This design was run with modified .lib files in place of the original ASAP7 PDK's. Gate delays, capacitances and power were changed (see the excerpt below), so these are not the results of the original ASAP7. The PDK's .lef, .gds and wire RC files are unchanged.

--- config.mk ---
export PLATFORM = asap7
export DESIGN_NAME = rgb_pwm_fader
export DESIGN_NICKNAME = d
export VERILOG_FILES = /design/src/rtl/rgb_pwm_fader.sv
export SDC_FILE = /design/constraint.sdc
export NUM_CORES = 1
export LEC_CHECK = 0
export BUFFER_PORTS_ARGS = -buffer_cell BUFx2_ASAP7_75t_R
export CORE_UTILIZATION = 45
export CORNER = TC
export CTS_BUF_LIST = BUFx4_ASAP7_75t_R
export DETAILED_ROUTE_END_ITERATION = 8
export PLACE_DENSITY = 0.66
export SLEW_MARGIN = 20
export SYNTH_ARGS = -nofsm -noshare
export SYNTH_HDL_FRONTEND = slang
export SYNTH_SLANG_ARGS = --single-unit
export TC_NLDM_LIB_FILES = /design/modified/asap7sc7p5t_AO_RVT_TT_nldm_211120.lib /design/modified/asap7sc7p5t_INVBUF_RVT_TT_nldm_220122.lib /design/modified/asap7sc7p5t_OA_RVT_TT_nldm_211120.lib /design/modified/asap7sc7p5t_SIMPLE_RVT_TT_nldm_211120.lib /design/modified/asap7sc7p5t_SEQ_RVT_TT_nldm_220123.lib
export TNS_END_PERCENT = 100
--- constraint.sdc ---
# times in ps, capacitances in fF
create_clock -name clk -period 400 [get_ports clk]
set_clock_uncertainty 10 [all_clocks]
set_input_delay 40 -clock clk [delete_from_list [all_inputs] [get_ports clk]]
set_output_delay 40 -clock clk [all_outputs]
set_load 1 [all_outputs]
--- src/rtl/rgb_pwm_fader.sv ---
// rtl/rgb_pwm_fader.sv - RGB PWM generator with linear duty fading for SB_RGBA_DRV
//
// Purpose:
//   Accepts a target colour over a valid/ready handshake and ramps each
//   channel's duty toward it one LSB per fade step, or applies it at once.
//   Duties are latched only at PWM period boundaries, so the pins never see
//   a partially updated period.
//
// Ports:
//   clk          48 MHz system clock
//   rst          synchronous reset, active high
//   cmd_valid    target colour offered
//   cmd_ready    command accepted on this cycle's edge when cmd_valid is high
//   cmd_red      target red duty   (0 = off, 255 = 255/256 on)
//   cmd_green    target green duty
//   cmd_blue     target blue duty
//   cmd_instant  1: jump straight to the target, no ramp
//   busy         fade in progress
//   pwm_red      red PWM drive   (to SB_RGBA_DRV RGB0PWM)
//   pwm_green    green PWM drive (to SB_RGBA_DRV RGB1PWM)
//   pwm_blue     blue PWM drive  (to SB_RGBA_DRV RGB2PWM)
//
// Build option:
//   RGB_FADER_GAMMA_EN - when defined, the latched duty is (c*c + 255) >> 8
//   (gamma ~2); otherwise the latched duty equals the current duty.

module rgb_pwm_fader #(
  parameter int PRESCALE = 188,
  parameter int FADE_DIV = 4
) (
  input  logic       clk,
  input  logic       rst,
  input  logic       cmd_valid,
  output logic       cmd_ready,
  input  logic [7:0] cmd_red,
  input  logic [7:0] cmd_green,
  input  logic [7:0] cmd_blue,
  input  logic       cmd_instant,
  output logic       busy,
  output logic       pwm_red,
  output logic       pwm_green,
  output logic       pwm_blue
);

  localparam int PS_W = (PRESCALE > 1) ? $clog2(PRESCALE) : 1;
  localparam int FD_W = (FADE_DIV > 1) ? $clog2(FADE_DIV) : 1;
  localparam logic [PS_W-1:0] PS_LAST = PS_W'(PRESCALE - 1);
  localparam logic [FD_W-1:0] FD_LAST = FD_W'(FADE_DIV - 1);

  typedef enum logic {
    ST_IDLE   = 1'b0,
    ST_FADING = 1'b1
  } state_t;

  // Channel index 0 = red, 1 = green, 2 = blue.
  state_t          state_q, state_d;
  logic [PS_W-1:0] presc_q, presc_d;
  logic [7:0]      pwm_cnt_q, pwm_cnt_d;
  logic [FD_W-1:0] fade_cnt_q, fade_cnt_d;
  logic [2:0][7:0] cur_q, cur_d;
  logic [2:0][7:0] tgt_q, tgt_d;
  logic [2:0][7:0] lat_q, lat_d;
  logic [2:0]      pwm_q, pwm_d;

  logic            tick;
  logic            pend;
  logic            accept;
  logic [2:0][7:0] cmd_vec;
  logic [2:0][7:0] step_val;
  logic            step_done;

  // Maps a current duty to the value compared against pwm_cnt.
  function automatic logic [7:0] map_duty(input logic [7:0] c);
`ifdef RGB_FADER_GAMMA_EN
    logic [15:0] sq;
    // +255 rounds up so that 1 -> 1 and 255 -> 255; 255*255+255 fits 16 bits.
    sq = {8'd0, c} * {8'd0, c};
    return 8'((sq + 16'd255) >> 8);
`else
    return c;
`endif
  endfunction

  assign tick      = (presc_q == PS_LAST);
  assign pend      = tick && (pwm_cnt_q == 8'hFF);
  assign cmd_ready = (state_q == ST_IDLE) && !rst;
  assign busy      = (state_q == ST_FADING);
  assign accept    = cmd_valid && cmd_ready;
  assign cmd_vec   = {cmd_blue, cmd_green, cmd_red};

  assign pwm_red   = pwm_q[0];
  assign pwm_green = pwm_q[1];
  assign pwm_blue  = pwm_q[2];

  // One-LSB move toward the target; never overshoots, so no wrap at 0/255.
  always_comb begin
    step_val = cur_q;
    for (int i = 0; i < 3; i++) begin
      if (cur_q[i] < tgt_q[i]) begin
        step_val[i] = cur_q[i] + 8'd1;
      end else if (cur_q[i] > tgt_q[i]) begin
        step_val[i] = cur_q[i] - 8'd1;
      end
    end
    step_done = (step_val == tgt_q);
  end

  always_comb begin
    state_d    = state_q;
    presc_d    = tick ? '0 : presc_q + 1'b1;
    pwm_cnt_d  = tick ? pwm_cnt_q + 8'd1 : pwm_cnt_q;
    fade_cnt_d = fade_cnt_q;
    cur_d      = cur_q;
    tgt_d      = tgt_q;
    lat_d      = lat_q;

    // Latch from cur_q so a step on the same pend shows one period later.
    if (pend) begin
      for (int i = 0; i < 3; i++) begin
        lat_d[i] = map_duty(cur_q[i]);
      end
    end

    // Strict compare: duty 0 never produces a high count.
    for (int i = 0; i < 3; i++) begin
      pwm_d[i] = (pwm_cnt_q < lat_q[i]);
    end

    case (state_q)
      ST_IDLE: begin
        if (accept) begin
          if (cmd_instant) begin
            cur_d = cmd_vec;
          end else if (cmd_vec != cur_q) begin
            tgt_d      = cmd_vec;
            fade_cnt_d = '0;
            state_d    = ST_FADING;
          end
        end
      end
      ST_FADING: begin
        if (pend) begin
          if (fade_cnt_q == FD_LAST) begin
            fade_cnt_d = '0;
            cur_d      = step_val;
            if (step_done) begin
              state_d = ST_IDLE;
            end
          end else begin
            fade_cnt_d = fade_cnt_q + 1'b1;
          end
        end
      end
      default: state_d = ST_IDLE;
    endcase
  end

  always_ff @(posedge clk) begin
    if (rst) begin
      state_q    <= ST_IDLE;
      presc_q    <= '0;
      pwm_cnt_q  <= '0;
      fade_cnt_q <= '0;
      cur_q      <= '0;
      tgt_q      <= '0;
      lat_q      <= '0;
      pwm_q      <= '0;
    end else begin
      state_q    <= state_d;
      presc_q    <= presc_d;
      pwm_cnt_q  <= pwm_cnt_d;
      fade_cnt_q <= fade_cnt_d;
      cur_q      <= cur_d;
      tgt_q      <= tgt_d;
      lat_q      <= lat_d;
      pwm_q      <= pwm_d;
    end
  end

endmodule

--- asap7_excerpts/config.mk ---
# Excerpt of asap7/config.mk
# The design's config.mk overrides what is set with ?=.
export DONT_USE_CELLS          = *x1p*_ASAP7* *xp*_ASAP7*
export DONT_USE_CELLS          += SDF* ICG*
export IO_PLACER_H             ?= M4
export IO_PLACER_V             ?= M5
export MIN_ROUTING_LAYER       ?= M2
export MIN_CLK_ROUTING_LAYER   ?= M4
export MAX_ROUTING_LAYER       ?= M7
--- asap7_excerpts/tech.lef ---
# Excerpt of asap7/lef/asap7_tech_1x_201209.lef
LAYER M1
  TYPE ROUTING ;
  DIRECTION VERTICAL ;
  PITCH 0.036 ;
  WIDTH 0.018 ;
END M1
LAYER M2
  TYPE ROUTING ;
  DIRECTION HORIZONTAL ;
  WIDTH 0.018 ;
  PITCH 0.045 0.036 ;
END M2
LAYER M3
  TYPE ROUTING ;
  DIRECTION VERTICAL ;
  PITCH 0.036 ;
  WIDTH 0.018 ;
END M3
LAYER M4
  TYPE ROUTING ;
  DIRECTION HORIZONTAL ;
  PITCH 0.048 ;
  WIDTH 0.024 ;
END M4
LAYER M5
  TYPE ROUTING ;
  DIRECTION VERTICAL ;
  PITCH 0.048 ;
  WIDTH 0.024 ;
END M5
LAYER M6
  TYPE ROUTING ;
  DIRECTION HORIZONTAL ;
  PITCH 0.064 ;
  WIDTH 0.032 ;
END M6
LAYER M7
  TYPE ROUTING ;
  DIRECTION VERTICAL ;
  PITCH 0.064 ;
  WIDTH 0.032 ;
  TYPE ROUTING ;
  DIRECTION VERTICAL ;
END M7
# Excerpt of asap7/lef/asap7sc7p5t_28_R_1x_220121a.lef
SITE asap7sc7p5t
  CLASS CORE ;
  SIZE 0.054 BY 0.270 ;
END asap7sc7p5t
--- asap7_excerpts/setRC.tcl ---
# Excerpt of asap7/setRC.tcl
# kohm/um and fF/um, for estimates until the routed wires are extracted.
set_layer_rc -layer M2 -resistance 4.62311E-02 -capacitance 1.84542E-01
set_layer_rc -layer M3 -resistance 3.63251E-02 -capacitance 1.53955E-01
set_layer_rc -layer M4 -resistance 2.03083E-02 -capacitance 1.89434E-01
set_layer_rc -layer M5 -resistance 1.93005E-02 -capacitance 1.71593E-01
set_layer_rc -layer M6 -resistance 1.18619E-02 -capacitance 1.76146E-01
set_layer_rc -layer M7 -resistance 1.25311E-02 -capacitance 1.47030E-01
set_wire_rc -signal -resistance 3.23151E-02 -capacitance 1.73323E-01
set_wire_rc -clock -resistance 5.13971E-02 -capacitance 1.44549E-01
--- asap7_excerpts/modified/cells.lib ---
/* modified .lib: these are not the original PDK's values */
/* An excerpt, not the whole library; the values are the modified ones that the flow read. Cells:
   for some kinds of gate, the type with the most total area after synthesis (run 1). Some cells of
   the worst setup path after layout (run 1) are included. Delay tables are given for some arcs of
   that path, cut to the rows and columns near its slews and loads. Where several tables fit an
   arc's edges, the slowest sets its delay; tables that set no delay on this path are left out. The
   other tables are samples, cut to their first index points. All files have the units and
   conditions of the first. Other cells, attributes and tables are omitted. */
/* /design/modified/asap7sc7p5t_AO_RVT_TT_nldm_211120.lib (modified) */
library (asap7sc7p5t_AO_RVT_TT_nldm_211120) {
  delay_model : table_lookup;
  capacitive_load_unit (1,ff);
  leakage_power_unit : "1pW";
  time_unit : "1ps";
  voltage_unit : "1V";
  nom_voltage : 0.7;
  lu_table_template (delay_template_7x7_x1) {
    variable_1 : input_net_transition;
    variable_2 : total_output_net_capacitance;
  }
  cell (AO21x1_ASAP7_75t_R) {
    area : 0.08748;
    leakage_power () {
      value : 110.413;
    }
    pin (Y) {
      direction : output;
      function : "(A1 * A2) + (B)";
      timing () {
        related_pin : "B";
        timing_sense : positive_unate;
        timing_type : combinational;
        when : "(!A1 * A2)";
        cell_fall (delay_template_7x7_x1) {
          index_1 ("5, 10, 20");
          index_2 ("0.72, 1.44, 2.88, 5.76");
          values ( \
            "17.4804, 20.0434, 24.4674, 32.5919", \
            "18.5291, 21.0923, 25.5137, 33.6429", \
            "20.6786, 23.2248, 27.6535, 35.7888" \
          );
        }
      }
    }
    pin (A1) {
      direction : input;
      capacitance : 0.556025;
    }
    pin (A2) {
      direction : input;
      capacitance : 0.57002;
    }
    pin (B) {
      direction : input;
      capacitance : 0.570737;
    }
  }
}
/* /design/modified/asap7sc7p5t_INVBUF_RVT_TT_nldm_220122.lib (modified) */
library (asap7sc7p5t_INVBUF_RVT_TT_nldm_211120) {
  lu_table_template (delay_template_7x7_x1) {
    variable_1 : input_net_transition;
    variable_2 : total_output_net_capacitance;
  }
  cell (BUFx2_ASAP7_75t_R) {
    area : 0.0729;
    leakage_power () {
      value : 199.182;
    }
    pin (Y) {
      direction : output;
      function : "A";
    }
    pin (A) {
      direction : input;
      capacitance : 0.512908;
    }
  }
  cell (BUFx3_ASAP7_75t_R) {
    area : 0.08748;
    pin (Y) {
      direction : output;
      function : "A";
      timing () {
        related_pin : "A";
        timing_sense : positive_unate;
        timing_type : combinational;
        cell_fall (delay_template_7x7_x1) {
          index_1 ("20, 40, 80");
          index_2 ("1.44, 2.88");
          values ( \
            "14.3146, 15.7537", \
            "18.3486, 19.8624", \
            "23.9213, 25.5499" \
          );
        }
      }
    }
    pin (A) {
      direction : input;
      capacitance : 0.604406;
    }
  }
  cell (INVx1_ASAP7_75t_R) {
    area : 0.04374;
    leakage_power () {
      value : 49.1124;
    }
    pin (Y) {
      direction : output;
      function : "!A";
      timing () {
        related_pin : "A";
        timing_sense : negative_unate;
        timing_type : combinational;
        cell_rise (delay_template_7x7_x1) {
          index_1 ("5, 10, 20");
          index_2 ("0.72, 1.44, 2.88");
          values ( \
            "5.04222, 7.18411, 11.3701", \
            "6.35053, 8.47961, 12.6384", \
            "8.46304, 11.1461, 15.4502" \
          );
        }
      }
    }
    pin (A) {
      direction : input;
      capacitance : 0.706718;
    }
  }
}
/* /design/modified/asap7sc7p5t_OA_RVT_TT_nldm_211120.lib (modified) */
library (asap7sc7p5t_OA_RVT_TT_nldm_211120) {
  lu_table_template (delay_template_7x7_x1) {
    variable_1 : input_net_transition;
    variable_2 : total_output_net_capacitance;
  }
  power_lut_template (power_template_7x7_x1) {
    variable_1 : input_transition_time;
    variable_2 : total_output_net_capacitance;
  }
  cell (OA211x2_ASAP7_75t_R) {
    area : 0.11664;
    leakage_power () {
      value : 152.108;
    }
    pin (Y) {
      direction : output;
      function : "(A1 * B * C) + (A2 * B * C)";
      internal_power () {
        related_pin : "C";
        when : "(!A1 * A2 * B)";
        rise_power (power_template_7x7_x1) {
          index_1 ("5, 10");
          index_2 ("1.44, 2.88");
          values ( \
            "0.1861, 0.192213", \
            "0.184151, 0.190401" \
          );
        }
      }
    }
    pin (A1) {
      direction : input;
      capacitance : 0.600353;
    }
    pin (A2) {
      direction : input;
      capacitance : 0.635797;
    }
    pin (B) {
      direction : input;
      capacitance : 0.484389;
    }
    pin (C) {
      direction : input;
      capacitance : 0.497478;
    }
  }
  cell (OA21x2_ASAP7_75t_R) {
    area : 0.10206;
    pin (Y) {
      direction : output;
      function : "(A1 * B) + (A2 * B)";
      timing () {
        related_pin : "A1";
        timing_sense : positive_unate;
        timing_type : combinational;
        cell_fall (delay_template_7x7_x1) {
          index_1 ("10, 20");
          index_2 ("1.44, 2.88");
          values ( \
            "16.0748, 18.2999", \
            "17.6899, 19.9124" \
          );
        }
      }
    }
    pin (A1) {
      direction : input;
      capacitance : 0.682261;
    }
    pin (A2) {
      direction : input;
      capacitance : 0.719416;
    }
    pin (B) {
      direction : input;
      capacitance : 0.704364;
    }
  }
}
/* /design/modified/asap7sc7p5t_SIMPLE_RVT_TT_nldm_211120.lib (modified) */
library (asap7sc7p5t_SIMPLE_RVT_TT_nldm_211120) {
  lu_table_template (delay_template_7x7_x1) {
    variable_1 : input_net_transition;
    variable_2 : total_output_net_capacitance;
  }
  power_lut_template (power_template_7x7_x1) {
    variable_1 : input_transition_time;
    variable_2 : total_output_net_capacitance;
  }
  cell (AND2x2_ASAP7_75t_R) {
    area : 0.08748;
    leakage_power () {
      value : 178.245;
    }
    pin (Y) {
      direction : output;
      function : "(A * B)";
    }
    pin (A) {
      direction : input;
      capacitance : 0.463993;
    }
    pin (B) {
      direction : input;
      capacitance : 0.505269;
    }
  }
  cell (AND3x1_ASAP7_75t_R) {
    area : 0.08748;
    pin (Y) {
      direction : output;
      function : "(A * B * C)";
      timing () {
        related_pin : "C";
        timing_sense : positive_unate;
        timing_type : combinational;
        cell_fall (delay_template_7x7_x1) {
          index_1 ("5, 10");
          index_2 ("0.72, 1.44, 2.88");
          values ( \
            "15.8306, 18.6396, 23.7495", \
            "17.7422, 20.5414, 25.6661" \
          );
        }
      }
    }
    pin (A) {
      direction : input;
      capacitance : 0.566165;
    }
    pin (B) {
      direction : input;
      capacitance : 0.530894;
    }
    pin (C) {
      direction : input;
      capacitance : 0.530198;
    }
  }
  cell (MAJx2_ASAP7_75t_R) {
    area : 0.13122;
    leakage_power () {
      value : 214.339;
    }
    pin (Y) {
      direction : output;
      function : "(A * B) + (A * C) + (B * C)";
      timing () {
        related_pin : "A";
        timing_sense : positive_unate;
        timing_type : combinational;
        cell_rise (delay_template_7x7_x1) {
          index_1 ("5, 10, 20");
          index_2 ("1.44, 2.88, 5.76");
          values ( \
            "23.333, 27.4733, 34.5033", \
            "24.9213, 29.0534, 36.0831", \
            "28.4041, 32.5201, 39.5489" \
          );
        }
      }
    }
    pin (A) {
      direction : input;
      capacitance : 0.818737;
    }
    pin (B) {
      direction : input;
      capacitance : 1.54496;
    }
    pin (C) {
      direction : input;
      capacitance : 1.31384;
    }
  }
  cell (NAND2x1_ASAP7_75t_R) {
    area : 0.08748;
    leakage_power () {
      value : 77.5502;
    }
    pin (Y) {
      direction : output;
      function : "(!A) + (!B)";
      timing () {
        related_pin : "A";
        timing_sense : negative_unate;
        timing_type : combinational;
        cell_rise (delay_template_7x7_x1) {
          index_1 ("5, 10");
          index_2 ("0.72, 1.44");
          values ( \
            "6.84889, 8.80526", \
            "7.98105, 10.0016" \
          );
        }
      }
    }
    pin (A) {
      direction : input;
      capacitance : 1.25753;
    }
    pin (B) {
      direction : input;
      capacitance : 1.25772;
    }
  }
  cell (NOR2x1_ASAP7_75t_R) {
    area : 0.08748;
    leakage_power () {
      value : 134.583;
    }
    pin (Y) {
      direction : output;
      function : "(!A * !B)";
      timing () {
        related_pin : "A";
        timing_sense : negative_unate;
        timing_type : combinational;
        cell_fall (delay_template_7x7_x1) {
          index_1 ("20, 40");
          index_2 ("0.72, 1.44, 2.88, 5.76");
          values ( \
            "15.1637, 18.2337, 23.6399, 34.0366", \
            "20.1012, 24.4088, 31.1522, 41.9409" \
          );
        }
      }
    }
    pin (A) {
      direction : input;
      capacitance : 1.11151;
    }
    pin (B) {
      direction : input;
      capacitance : 1.12907;
    }
  }
  cell (OR2x2_ASAP7_75t_R) {
    area : 0.08748;
    leakage_power () {
      value : 145.68;
    }
    pin (Y) {
      direction : output;
      function : "(A) + (B)";
    }
    pin (A) {
      direction : input;
      capacitance : 0.643531;
    }
    pin (B) {
      direction : input;
      capacitance : 0.66137;
    }
  }
  cell (OR4x1_ASAP7_75t_R) {
    area : 0.10206;
    pin (Y) {
      direction : output;
      function : "(A) + (B) + (C) + (D)";
      timing () {
        related_pin : "B";
        timing_sense : positive_unate;
        timing_type : combinational;
        cell_fall (delay_template_7x7_x1) {
          index_1 ("10, 20");
          index_2 ("0.72, 1.44, 2.88");
          values ( \
            "28.6377, 31.9415, 37.2836", \
            "30.4044, 33.6994, 39.0409" \
          );
        }
      }
    }
    pin (A) {
      direction : input;
      capacitance : 0.757142;
    }
    pin (B) {
      direction : input;
      capacitance : 0.700856;
    }
    pin (C) {
      direction : input;
      capacitance : 0.695677;
    }
    pin (D) {
      direction : input;
      capacitance : 0.720385;
    }
  }
  cell (XOR2x2_ASAP7_75t_R) {
    area : 0.16038;
    leakage_power () {
      value : 378.086;
    }
    pin (Y) {
      direction : output;
      function : "(A * !B) + (!A * B)";
      timing () {
        related_pin : "A";
        timing_sense : positive_unate;
        timing_type : combinational;
        when : "!B";
        cell_fall (delay_template_7x7_x1) {
          index_1 ("20, 40");
          index_2 ("1.44, 2.88");
          values ( \
            "37.2231, 41.5945", \
            "45.1199, 49.4938" \
          );
        }
      }
      internal_power () {
        related_pin : "B";
        when : "!A";
        rise_power (power_template_7x7_x1) {
          index_1 ("5, 10");
          index_2 ("1.44, 2.88, 5.76");
          values ( \
            "0.198059, 0.204253, 0.212171", \
            "0.195256, 0.201792, 0.20982" \
          );
        }
      }
    }
    pin (A) {
      direction : input;
      capacitance : 0.939254;
    }
    pin (B) {
      direction : input;
      capacitance : 0.991472;
    }
  }
}
/* /design/modified/asap7sc7p5t_SEQ_RVT_TT_nldm_220123.lib (modified) */
library (asap7sc7p5t_SEQ_RVT_TT_nldm_220123) {
  lu_table_template (delay_template_7x7) {
    variable_1 : input_net_transition;
    variable_2 : total_output_net_capacitance;
  }
  power_lut_template (passive_power_template_7x1) {
    variable_1 : input_transition_time;
  }
  cell (DFFHQNx1_ASAP7_75t_R) {
    area : 0.2916;
    leakage_power () {
      value : 232.034;
    }
    pin (QN) {
      direction : output;
      function : "IQN";
      timing () {
        related_pin : "CLK";
        timing_sense : non_unate;
        timing_type : rising_edge;
        cell_fall (delay_template_7x7) {
          index_1 ("10, 20");
          index_2 ("1.44, 2.88, 5.76");
          values ( \
            "60.2215, 69.7856, 84.0763", \
            "63.9853, 73.5474, 87.8417" \
          );
        }
      }
    }
    pin (CLK) {
      direction : input;
      capacitance : 0.450999;
      internal_power () {
        when : "(!D * !QN)";
        fall_power (passive_power_template_7x1) {
          index_1 ("5, 10, 20");
          values ( \
            "0.900924, 0.895536, 0.886274" \
          );
        }
      }
    }
    pin (D) {
      direction : input;
      capacitance : 0.530881;
    }
    ff (IQN,IQNN) {
      clocked_on : "CLK";
      next_state : "!D";
    }
  }
}
The following results are with the modified .lib, not the original.
# Use of the excerpt's cells after synthesis (run 1)

Cells by type:

| cell             | number | area (um^2) |
|---|---|---|
| DFFHQNx1         | 94     | 27.410 |
| OA211x2          | 64     | 7.465 |
| XOR2x2           | 46     | 7.377 |
| NAND2x1          | 82     | 7.173 |
| BUFx2            | 46     | 3.353 |
| MAJx2            | 23     | 3.018 |
| AND2x2           | 32     | 2.799 |
| AO21x1           | 32     | 2.799 |
| OA21x2           | 27     | 2.756 |
| INVx1            | 60     | 2.624 |
| NOR2x1           | 28     | 2.449 |
| AND3x1           | 27     | 2.362 |
| OR2x2            | 27     | 2.362 |
| OR4x1            | 13     | 1.327 |
| BUFx3            | 4      | 0.350 |
| other types (24) | 138    | 18.327 |
| all cells        | 743    | 93.954 |

# Worst setup path after layout (run 1), arc by arc

Extracted parasitics: loads include the wires, and delays are computed at the effective capacitance, not at the whole load.

Path type: reg2reg
Launch clock arrival: 41.4 ps

Arcs:

| cell     | arc       | edges        | wire delay to the input (ps) | input transition (ps) | fanout | load (fF) | cell delay (ps) |
|---|---|---|---|---|---|---|---|
| DFFHQNx1 | CLK to QN | rise to fall | 0.0                          | 19.3                  | 2      | 1.72      | 65.5 |
| XOR2x2   | A to Y    | fall to fall | 0.1                          | 31.3                  | 2      | 1.65      | 42.3 |
| AO21x1   | B to Y    | fall to fall | 0.1                          | 15.5                  | 2      | 1.96      | 23.8 |
| OR4x1    | B to Y    | fall to fall | 0.1                          | 15.7                  | 2      | 2.37      | 36.2 |
| AOI211x1 | C to Y    | fall to rise | 0.4                          | 21.3                  | 3      | 2.68      | 23.7 |
| NOR2x1   | A to Y    | rise to fall | 0.2                          | 37.7                  | 3      | 2.26      | 27.4 |
| BUFx3    | A to Y    | fall to fall | 0.1                          | 29.2                  | 2      | 1.31      | 16.0 |
| AND3x1   | C to Y    | fall to fall | 0.1                          | 5.4                   | 1      | 1.46      | 18.8 |
| OR5x1    | D to Y    | fall to fall | 0.3                          | 14.1                  | 1      | 0.78      | 38.1 |
| OR5x1    | E to Y    | fall to fall | 0.1                          | 13.2                  | 1      | 1.26      | 40.9 |
| OR4x1    | D to Y    | fall to fall | 0.2                          | 16.4                  | 1      | 0.71      | 31.4 |
| OA21x2   | A1 to Y   | fall to fall | 0.0                          | 11.1                  | 1      | 0.69      | 15.1 |

Data arrival time: 422.4 ps
Data required time: 428.6 ps
Slack: 6.2 ps

The following results are with the modified .lib, not the original.
==> results of run 1 <==
==> flip-flops by register name (all words and copies together) (netlist names) <==
register,flops
tgt_q,24
presc_q,8
pwm_q,3
lat_q,24
cur_q,24
busy,1
fade_cnt_q,2
pwm_cnt_q,8
==> what timing repair did <==
item,4_1_cts,5_1_grt
resized for setup,0,1
setup buffers,0,7
endpoints found under the hold margin,2,4
hold buffers,2,4
endpoints found under the setup margin,0,1
==> cells by family (layout without fill, tap and decap cells) <==
logic type / Yosys count / count (layout)
flip-flops: 94 / 94
adder cells (fa/ha/maj): 23 / 23
AO/OA/AOI/OAI: 180 / 180
buffers and inverters: 111 / 184
AND/OR/NAND/NOR: 259 / 259
XOR/XNOR: 76 / 76
==> worst min path at each step <==
stage | endpoint | slack, ps | cells after the start
finish | tgt_q[0]$_SDFFE_PP0P_ | 3 | 2
global route | tgt_q[4]$_SDFFE_PP0P_ | 0.06 | 2
CTS | tgt_q[14]$_SDFFE_PP0P_ | 0.2 | 2
detailed placement | tgt_q[12]$_SDFFE_PP0P_ | 50 | 2
global placement | tgt_q[12]$_SDFFE_PP0P_ | 50 | 2
floorplan | cur_q[9]$_SDFFE_PP0P_ | 32 | 2
==> power by group <==
group / switching [uW] / internal [uW]
registers: 6.51 / 452
clock network: 102 / 71.5
logic: 137 / 149
total: 245 / 673
==> placed cells by master, fill, tap and decap left out, drive strengths merged, types with 2 or more instances in the layout <==
cell	count
AND3	27
AO221	3
NAND2	82
INV	66
OR5	9
AND2	32
OR3	22
NOR2	28
NAND3	6
OA21	27
OR4	13
AOI21	8
OAI21	11
AO22	12
AOI211	2
NOR3	3
BUF	118
OR2	27
OAI22	3
AOI22	6
MAJ	23
XNOR2	25
AND5	4
AND4	6
XOR2	51
AO21	32
DFFHQN	94
AO32	7
OA211	64
==> through the flow <==
| stage | hold slack, ps | instance area [um2] |
|---|---|---|
| final | 2.66 | 104 |
| after global routing | 0.0552 | 104 |
| after CTS | 0.162 | 103 |
| after detailed placement | 50.2 | 101 |
| after global placement | 49.8 | 101 |
| after floorplan | 32.3 | 94.0 |
==> worst register-to-register path: cells and delay by family, from the launching register on <==
family,cells,stage delay (ps)
xor gates and xnor gates,1,42
AOI/OAI and AO/OA,3,63
buffers and inverters,1,16
DFF,1,65
and+or+nand+nor,6,194
==> area by class of cell <==
cell class / instances / area (um2)
Clock buffer: 9 / 0.919
Clock inverter: 6 / 0.510
Fill cell: 1077 / 103
Inverter: 60 / 2.64
Multi-Input combinational cell: 538 / 60.1
Sequential cell: 94 / 27.4
Tap cell: 106 / 3.09
Timing Repair Buffer: 109 / 9.16
==> routing by layer <==
layer  vias up  wire (um)  global-route usage
M1        2700          -                   -
M2        3937        819               0.231
M3         378       1050               0.195
M6           0          0                   0
M4          32        184              0.0159
M5           0         35              0.0204
M7           -          0                   0
==> metrics.txt, run 1 <==
CP Launch Point=cur_q[15]$_SDFFE_PP0P_; clk sinks=between 90 and 100; die area=271 um2; Compound-Gate Fraction of Synth Area=0.219; cell family with most CP delay=simple AND/OR/NAND/NOR gates; #FFs+latches synth=between 90 and 100; top post-synthesis cells by count=DFFHQNx1, NAND2x1, OA211x2; IO Count=33; root buffer cell=BUFx4; drt pass-1 iters=4; ys async rst share=0; # DRC=0; Simple-Gate Fraction of Synth Area=0.257; Yosys top cell area share=0.292; placed cell count=a little under 900; # setup viols final=0; dpl hpwl=1560 um; Die Y-Extent=between 15 and 20 um; Reg clk slew, reported paths=~20 ps; startpoint types=flop; crit path time final=394 ps; largest cells by area after synthesis=DFFHQNx1, OA211x2, XOR2x2; fraction of layout cells with a size suffix above 1=0.456; PnR worst setup slack=6.22 ps; Antenna diodes=0; top_reg_cell synth=DFFHQNx1; number of CTS-inserted buffers=9; post-synthesis cell area=94.0 um2; status=complete, no violations; max-slew violations=0; worst hold start=cmd_red[0]; via count=roughly 7000; worst path bufs/invs=1; Max clock buf depth=2; Yosys top cell by area=DFFHQNx1; largest net degree at the start of global routing=slightly below 80; number of routed nets with antenna violations=0; TritonCTS clock tree=done; CP Capture Point=busy$_SDFF_PP0_; largest family of logic cells by synthesized area=simple AND/OR/NAND/NOR gates; final cycle utilization of the critical path=0.984; Max FO, Critical Path=3; die width=between 15 and 20 um; Avg Vias per Cell=7.64; Data required, critical path=roughly 430 ps; Post-Syn Instances=between 700 and 800; H-tree depth=3; Critical R2R Launch=cur_q[15]$_SDFFE_PP0P_; Crit. End Element=flop; Critical Path Slowest Stage Cell=DFFHQNx1; setup slack, reg-to-reg=between 6 and 7 ps; DRT Wirelength=2090 um; critical path type=reg -> reg; initial DRC count=134; Clk Latency, worst-skew pair=about 44 ps; count of cell types in the netlist=39; Leakage=between 0.1 and 0.15 uW; net count after synthesis=roughly 770; VDD IR-drop max=0.00217 V; cell with the most instances after synthesis=DFFHQNx1; P per Cell Area=8840 nW/um2; non-filler cells, final=a little over 900; R2R cell count=11; post-place setup slack=9.45 ps; sequential share of the synthesized area=0.292; Cell Chain, Critical Path=XOR2x2, AO21x1, OR4x1, AOI211x1, NOR2x1, BUFx3, AND3x1, OR5x1, OR5x1, OR4x1, OA21x2; Final Wtd Congestion=approximately 0.58; Final Util=0.503; reg-to-reg endpoint=busy$_SDFF_PP0_; GRT Resource Usage Total=0.0953; number of global-route vias before repair=6329; # rows=53; max-capacitance violation count=0; endpoints failing hold=0; critical path's largest stage delay=around 65 ps; initial core utilization=0.455; max frequency=about 2500 MHz; min-delay worst type=in -> reg; WP data arrival=around 420 ps; Worst Tran Pin Value=approximately 130 ps; Wirelength per Cell=about 2.3 um; Area Overhead vs Synth=10.5%; PortBufs=32; global-route wire length before repair=approximately 3200 um; Syn. warnings=1; WP depth=11; GRT Residual Overflow=0; XOR/XNOR Fraction of Synth Area=0.131; Max-slew headroom=0.604; average size of a mapped cell=~0.13 um2; adder-cell share of the synthesized area=0.0321; total power=around 900 uW; Core Area=a little over 200 um2; Net count, final=840; Setup TNS Final=0 ps
Note: power is estimated with default switching activity, not from simulation.
==> run 2, diff against run 1 <==
==> constraint.sdc (replaced) <==
# times in ps, capacitances in fF
create_clock -name clk -period 400 [get_ports clk]
set_clock_uncertainty 10 [all_clocks]
set_input_delay 0 -clock clk [delete_from_list [all_inputs] [get_ports clk]]
set_output_delay 0 -clock clk [all_outputs]
set_load 1 [all_outputs]
The following results are with the modified .lib, not the original.
==> run 2 against run 1 <==
Against the previous run:
- first-iteration DRC count rose by 25%
- critical path depth decreased by 1
- sequential cell count did not move
- combinational power increased by 8.0%
- sequential share of layout area shrank 1.7 points
- largest power group unchanged
==> metrics.txt, run 2 (synthesized netlist as in run 1, its figures left out) <==
status=complete, no violations; Die Y-Extent=~16 um; WP data arrival=approximately 420 ps; min-delay worst type=in -> reg; max-slew violations=0; Max FO, Critical Path=5; crit path time final=just under 400 ps; DRT Wirelength=2200 um; RSZ-0062 raised after global routing=false; # DRC=0; Reg clk slew, reported paths=between 15 and 20 ps; via count=~7500; TritonCTS clock tree=done; Area Overhead vs Synth=18.2%; Final Util=0.538; H-tree depth=3; GRT Residual Overflow=0; dpl hpwl=around 1600 um; # setup viols final=0; die width=between 15 and 20 um; number of global-route vias before repair=a little under 7000; Antenna diodes=0; GRT Resource Usage Total=0.101; initial DRC count=between 150 and 200; Final Wtd Congestion=0.575; most frequent cells in the layout=BUFx2, DFFHQNx1, NAND2x1; Data required, critical path=about 430 ps; worst path bufs/invs=0; Net count, final=~940; # rows=53; startpoint types=flop; largest net degree at the start of global routing=77; critical path type=reg -> reg; Multi-input gate area=60.1 um2; initial core utilization=0.455; register area=27.4 um2; IO Count=33; final cycle utilization of the critical path=0.986; clk sinks=94; die area=271 um2; VDD IR-drop max=0.00235 V; global-route wire length before repair=between 3000 and 4000 um; most common cell after layout, fill and taps aside=BUFx2; # fillers=between 1000 and 1500; number of CTS-inserted buffers=9; max-capacitance violation count=0; Max-slew headroom=0.589; placed cell count=between 800 and 900; Crit. End Element=flop; Clk Latency, worst-skew pair=approximately 44 ps; Leakage=approximately 0.13 uW; endpoints failing hold=0; max frequency=approximately 2500 MHz; number of routed nets with antenna violations=0; Core Area=206 um2; PortBufs=32; Wirelength per Cell=2.16 um; critical path's largest stage delay=66 ps; drt pass-1 iters=4; Max clock buf depth=2; Setup TNS Final=0 ps; Worst Tran Pin Value=131 ps; Cell Chain, Critical Path=XOR2x2, NOR2x1, AO32x1, NAND2x1, AND5x2, AOI22x1, XNOR2x1, OR5x1, OR4x1, OA21x2; P per Cell Area=~8500 nW/um2; fraction of layout cells with a size suffix above 1=0.515; root buffer cell=BUFx4; top flop regs=cur_q: 24 flops, lat_q: 24 flops, tgt_q: 24 flops; Critical Path Slowest Stage Cell=DFFHQNx1; non-filler cells, final=1021; Avg Vias per Cell=around 7.4; cell family with most CP delay=simple AND/OR/NAND/NOR gates
run 2: changes by cell type in the layout (fill, tap and decap cells not counted), sizes merged:
cell	delta
BUF	+99
run 2: routing by layer:
metal  vias up  GRT usage  wire length [um]
M6           0          0                 0
M3         430      0.212              1110
M1        2899          -                 -
M7           -          0                 0
M2        4139      0.241               860
M4          39     0.0152               195
M5           0     0.0194                32
run 2: repair_timing:
item                                    CTS  global route
resized for setup                         0             2
endpoints found under the setup margin    0             2
hold endpoints to repair                 53             2
setup buffers                             0             5
hold buffers                            105             2
run 2: final timing paths:
path,start,endpoint,slack [ps],cells past startpoint
worst max-delay path,tgt_q[3]$_SDFFE_PP0P_,busy$_SDFF_PP0_,6,10
worst max register to register,tgt_q[3]$_SDFFE_PP0P_,busy$_SDFF_PP0_,6,10
worst min-delay path,cmd_blue[0],tgt_q[16]$_SDFFE_PP0P_,3,5
worst min register to register,lat_q[16]$_SDFFE_PP0P_,lat_q[16]$_SDFFE_PP0P_,59,2
run 2: worst register-to-register path, delay by kind of cell (launching register included):
kind | cells | stage delay (ps)
XOR/XNOR | 2 | 88
AND/OR/NAND/NOR | 5 | 157
AO/OA/AOI/OAI | 3 | 70
flip-flops | 1 | 66
run 2: area by class of cell:
type | instances | area share
multi-input cells | 538 | 0.541
flip-flops and latches | 94 | 0.247
repair buffers | 208 | 0.147
well taps | 106 | 0.0278
inverters | 60 | 0.0238
clock buffers | 9 | 0.00827
clock inverters | 6 | 0.00460
run 2: where the power goes:
group          internal (uW)  switching, uW  total [uW]
Sequential               452           6.52         458
Combinational            166            142         309
Clock                   71.5            102         173
run 2: metrics by stage:
stage,setup WS (ps),hold WS [ps],area (um2),total power [uW]
floorplan,3.34,-7.67,94.0,705
global placement,14.3,9.84,101,750
detailed placement,9.45,10.2,101,752
CTS,3.98,1.03,110,935
global route,0.0232,1.42,111,959
finish,5.60,3.35,111,940
==> run 3, diff against run 2 <==
--- a/config.mk
+++ b/config.mk
@@ -8,7 +8,6 @@
 export BUFFER_PORTS_ARGS = -buffer_cell BUFx2_ASAP7_75t_R
 export CORE_UTILIZATION = 45
 export CORNER = TC
-export CTS_BUF_LIST = BUFx4_ASAP7_75t_R
 export DETAILED_ROUTE_END_ITERATION = 8
 export PLACE_DENSITY = 0.66
 export SLEW_MARGIN = 20
@@ -16,4 +15,3 @@
 export SYNTH_HDL_FRONTEND = slang
 export SYNTH_SLANG_ARGS = --single-unit
 export TC_NLDM_LIB_FILES = /design/modified/asap7sc7p5t_AO_RVT_TT_nldm_211120.lib /design/modified/asap7sc7p5t_INVBUF_RVT_TT_nldm_220122.lib /design/modified/asap7sc7p5t_OA_RVT_TT_nldm_211120.lib /design/modified/asap7sc7p5t_SIMPLE_RVT_TT_nldm_211120.lib /design/modified/asap7sc7p5t_SEQ_RVT_TT_nldm_220123.lib
-export TNS_END_PERCENT = 100
The following results are with the modified .lib, not the original.
==> run 3 against run 2 <==
Against the previous run:
- first-iteration DRC count is 15% lower
- worst setup slack lost 1.4 ps
- final cell count fell by 0.29%
- clock power is 4% higher
- sequential share of layout area about the same
- die area unchanged
- total power up 0.65%
- hold slack worse by 0.26 ps
- fmax down 0.35%
- critical path type unchanged
- critical endpoint unchanged
==> metrics.txt, run 3 (synthesized netlist as in run 1, its figures left out) <==
Cell Chain, Critical Path=XOR2x2, AO21x1, OR4x1, AOI211x1, NOR2x1, BUFx3, AND3x1, OR5x1, OR5x1, OR4x1, OA21x2; status=complete, no violations; GRT Resource Usage Total=0.101; PortBufs=32; clk sinks=between 90 and 100; # rows=between 50 and 60; VDD IR-drop max=0.00239 V; global-route wire length before repair=3440 um; final cycle utilization of the critical path=0.989; non-filler cells, final=~1000; Reg clk slew, reported paths=21 ps; H-tree depth=3; Die Y-Extent=16.4 um; most frequent cells in the layout=BUFx2, DFFHQNx1, NAND2x1; Final Util=0.537; Hold EP=tgt_q[20]$_SDFFE_PP0P_; # setup viols final=0; IO Count=33; number of global-route vias before repair=roughly 6800; min-delay worst type=in -> reg; max frequency=2530 MHz; Post-Layout Inst Area=between 100 and 150 um2; most common cell after layout, fill and taps aside=BUFx2; initial core utilization=0.455; fraction of layout cells with a size suffix above 1=0.514; worst path bufs/invs=1; GRT M3 Usage=0.212; crit path time final=a little under 400 ps; die area=between 200 and 300 um2; Max FO, Critical Path=3; busiest grt layer=M2; max-capacitance violation count=0; WP data arrival=about 420 ps; critical path's largest stage delay=~66 ps; Max clock buf depth=2; dpl cell area=101 um2; number of routed nets with antenna violations=0; initial DRC count=roughly 140; via count=7440; Crit. End Element=flop; Clk Latency, worst-skew pair=~43 ps; GRT Residual Overflow=0; Core Area=a little over 200 um2; Wirelength per Cell=2.16 um; R2R cell count=11; die width=approximately 16 um; endpoints failing hold=0; critical path type=reg -> reg; Avg Vias per Cell=7.31; dpl hpwl=roughly 1600 um; Multi-input gate area=around 60 um2; P per Cell Area=8540 nW/um2; setup slack, reg-to-reg=between 4 and 5 ps; cell family with most CP delay=simple AND/OR/NAND/NOR gates; RSZ-0062 raised after global routing=true; Critical R2R Launch=cur_q[15]$_SDFFE_PP0P_; top flop regs=cur_q: 24 flops, lat_q: 24 flops, tgt_q: 24 flops; DRT Wirelength=between 2000 and 2500 um; Critical Path Slowest Stage Cell=DFFHQNx1; Hold Path Cell Cnt=6; max-slew violations=0; Net count, final=roughly 940; Leakage=0.127 uW; placed cell count=about 890; GRT M2 Usage=0.242; Data required, critical path=428 ps; # fillers=between 1000 and 1500; Area Overhead vs Synth=18.0%; Final Wtd Congestion=~0.58; register area=roughly 27 um2; Worst Hold Margin=between 3 and 4 ps; number of CTS-inserted buffers=9; root buffer cell=BUFx4; Setup TNS Final=0 ps; # DRC=0; Antenna diodes=0; TritonCTS clock tree=done; drt pass-1 iters=3; reg-to-reg endpoint=busy$_SDFF_PP0_; Worst Tran Pin Value=151 ps; startpoint types=flop; Max-slew headroom=0.529; GR Layer Usage M4=0.0152; worst hold start=cmd_blue[4]; largest net degree at the start of global routing=slightly below 80
==> run 3: cell count changes in the layout (fill, tap and decap cells not counted) <==
cell,delta
BUFx3,-1
BUFx2,-2
INVx1,-1
BUFx4f,+1
==> run 3: layout make-up <==
type / count / area share
repair buffers: 205 / 0.146
clock buffers: 10 / 0.00934
well taps: 106 / 0.0279
inverters: 60 / 0.0238
multi-input cells: 538 / 0.542
flip-flops and latches: 94 / 0.247
clock inverters: 5 / 0.00421
==> run 3: what timing repair did <==
action,CTS,global route
resized for setup,0,2
endpoints found under the setup margin,0,2
hold buffers,105,0
hold endpoints to repair,53,0
setup buffers,0,4
==> run 3: per-stage QoR <==
stage | setup WS [ps] | power, uW
2_1_floorplan | 3.34 | 705
3_3_place_gp | 14.3 | 750
3_5_place_dp | 9.45 | 752
4_1_cts | 3.97 | 941
5_1_grt | -0.323 | 965
6_report | 4.23 | 946
==> run 3: worst max-delay path by stage <==
stage | cells after the start | to | startpoint
6_report | 11 | busy$_SDFF_PP0_ | cur_q[15]$_SDFFE_PP0P_
5_1_grt | 11 | busy$_SDFF_PP0_ | cur_q[15]$_SDFFE_PP0P_
4_1_cts | 11 | busy$_SDFF_PP0_ | tgt_q[15]$_SDFFE_PP0P_
3_5_place_dp | 11 | busy$_SDFF_PP0_ | tgt_q[15]$_SDFFE_PP0P_
3_3_place_gp | 10 | busy$_SDFF_PP0_ | cur_q[7]$_SDFFE_PP0P_
2_1_floorplan | 9 | busy$_SDFF_PP0_ | presc_q[4]$_SDFF_PP0_
==> run 3: worst min-delay path, cell delays in order <==
cell     delay (ps)
BUFx2            10
BUFx2            10
BUFx2            12
BUFx2            12
OA211x2          19
BUFx2            11
==> run 3: power by group <==
| part | total (uW) | switching (uW) | internal, uW |
|---|---|---|---|
| registers | 459 | 6.57 | 452 |
| clock network | 180 | 103 | 77.6 |
| logic | 308 | 142 | 166 |
| total | 946 | 251 | 695 |
==> run 3: layer usage <==
metal  vias up  routed length [um]
M3         410                1110
M1        2893                   -
M5           0                  35
M6           0                   0
M4          37                 187
M2        4100                 864
M7           -                   0
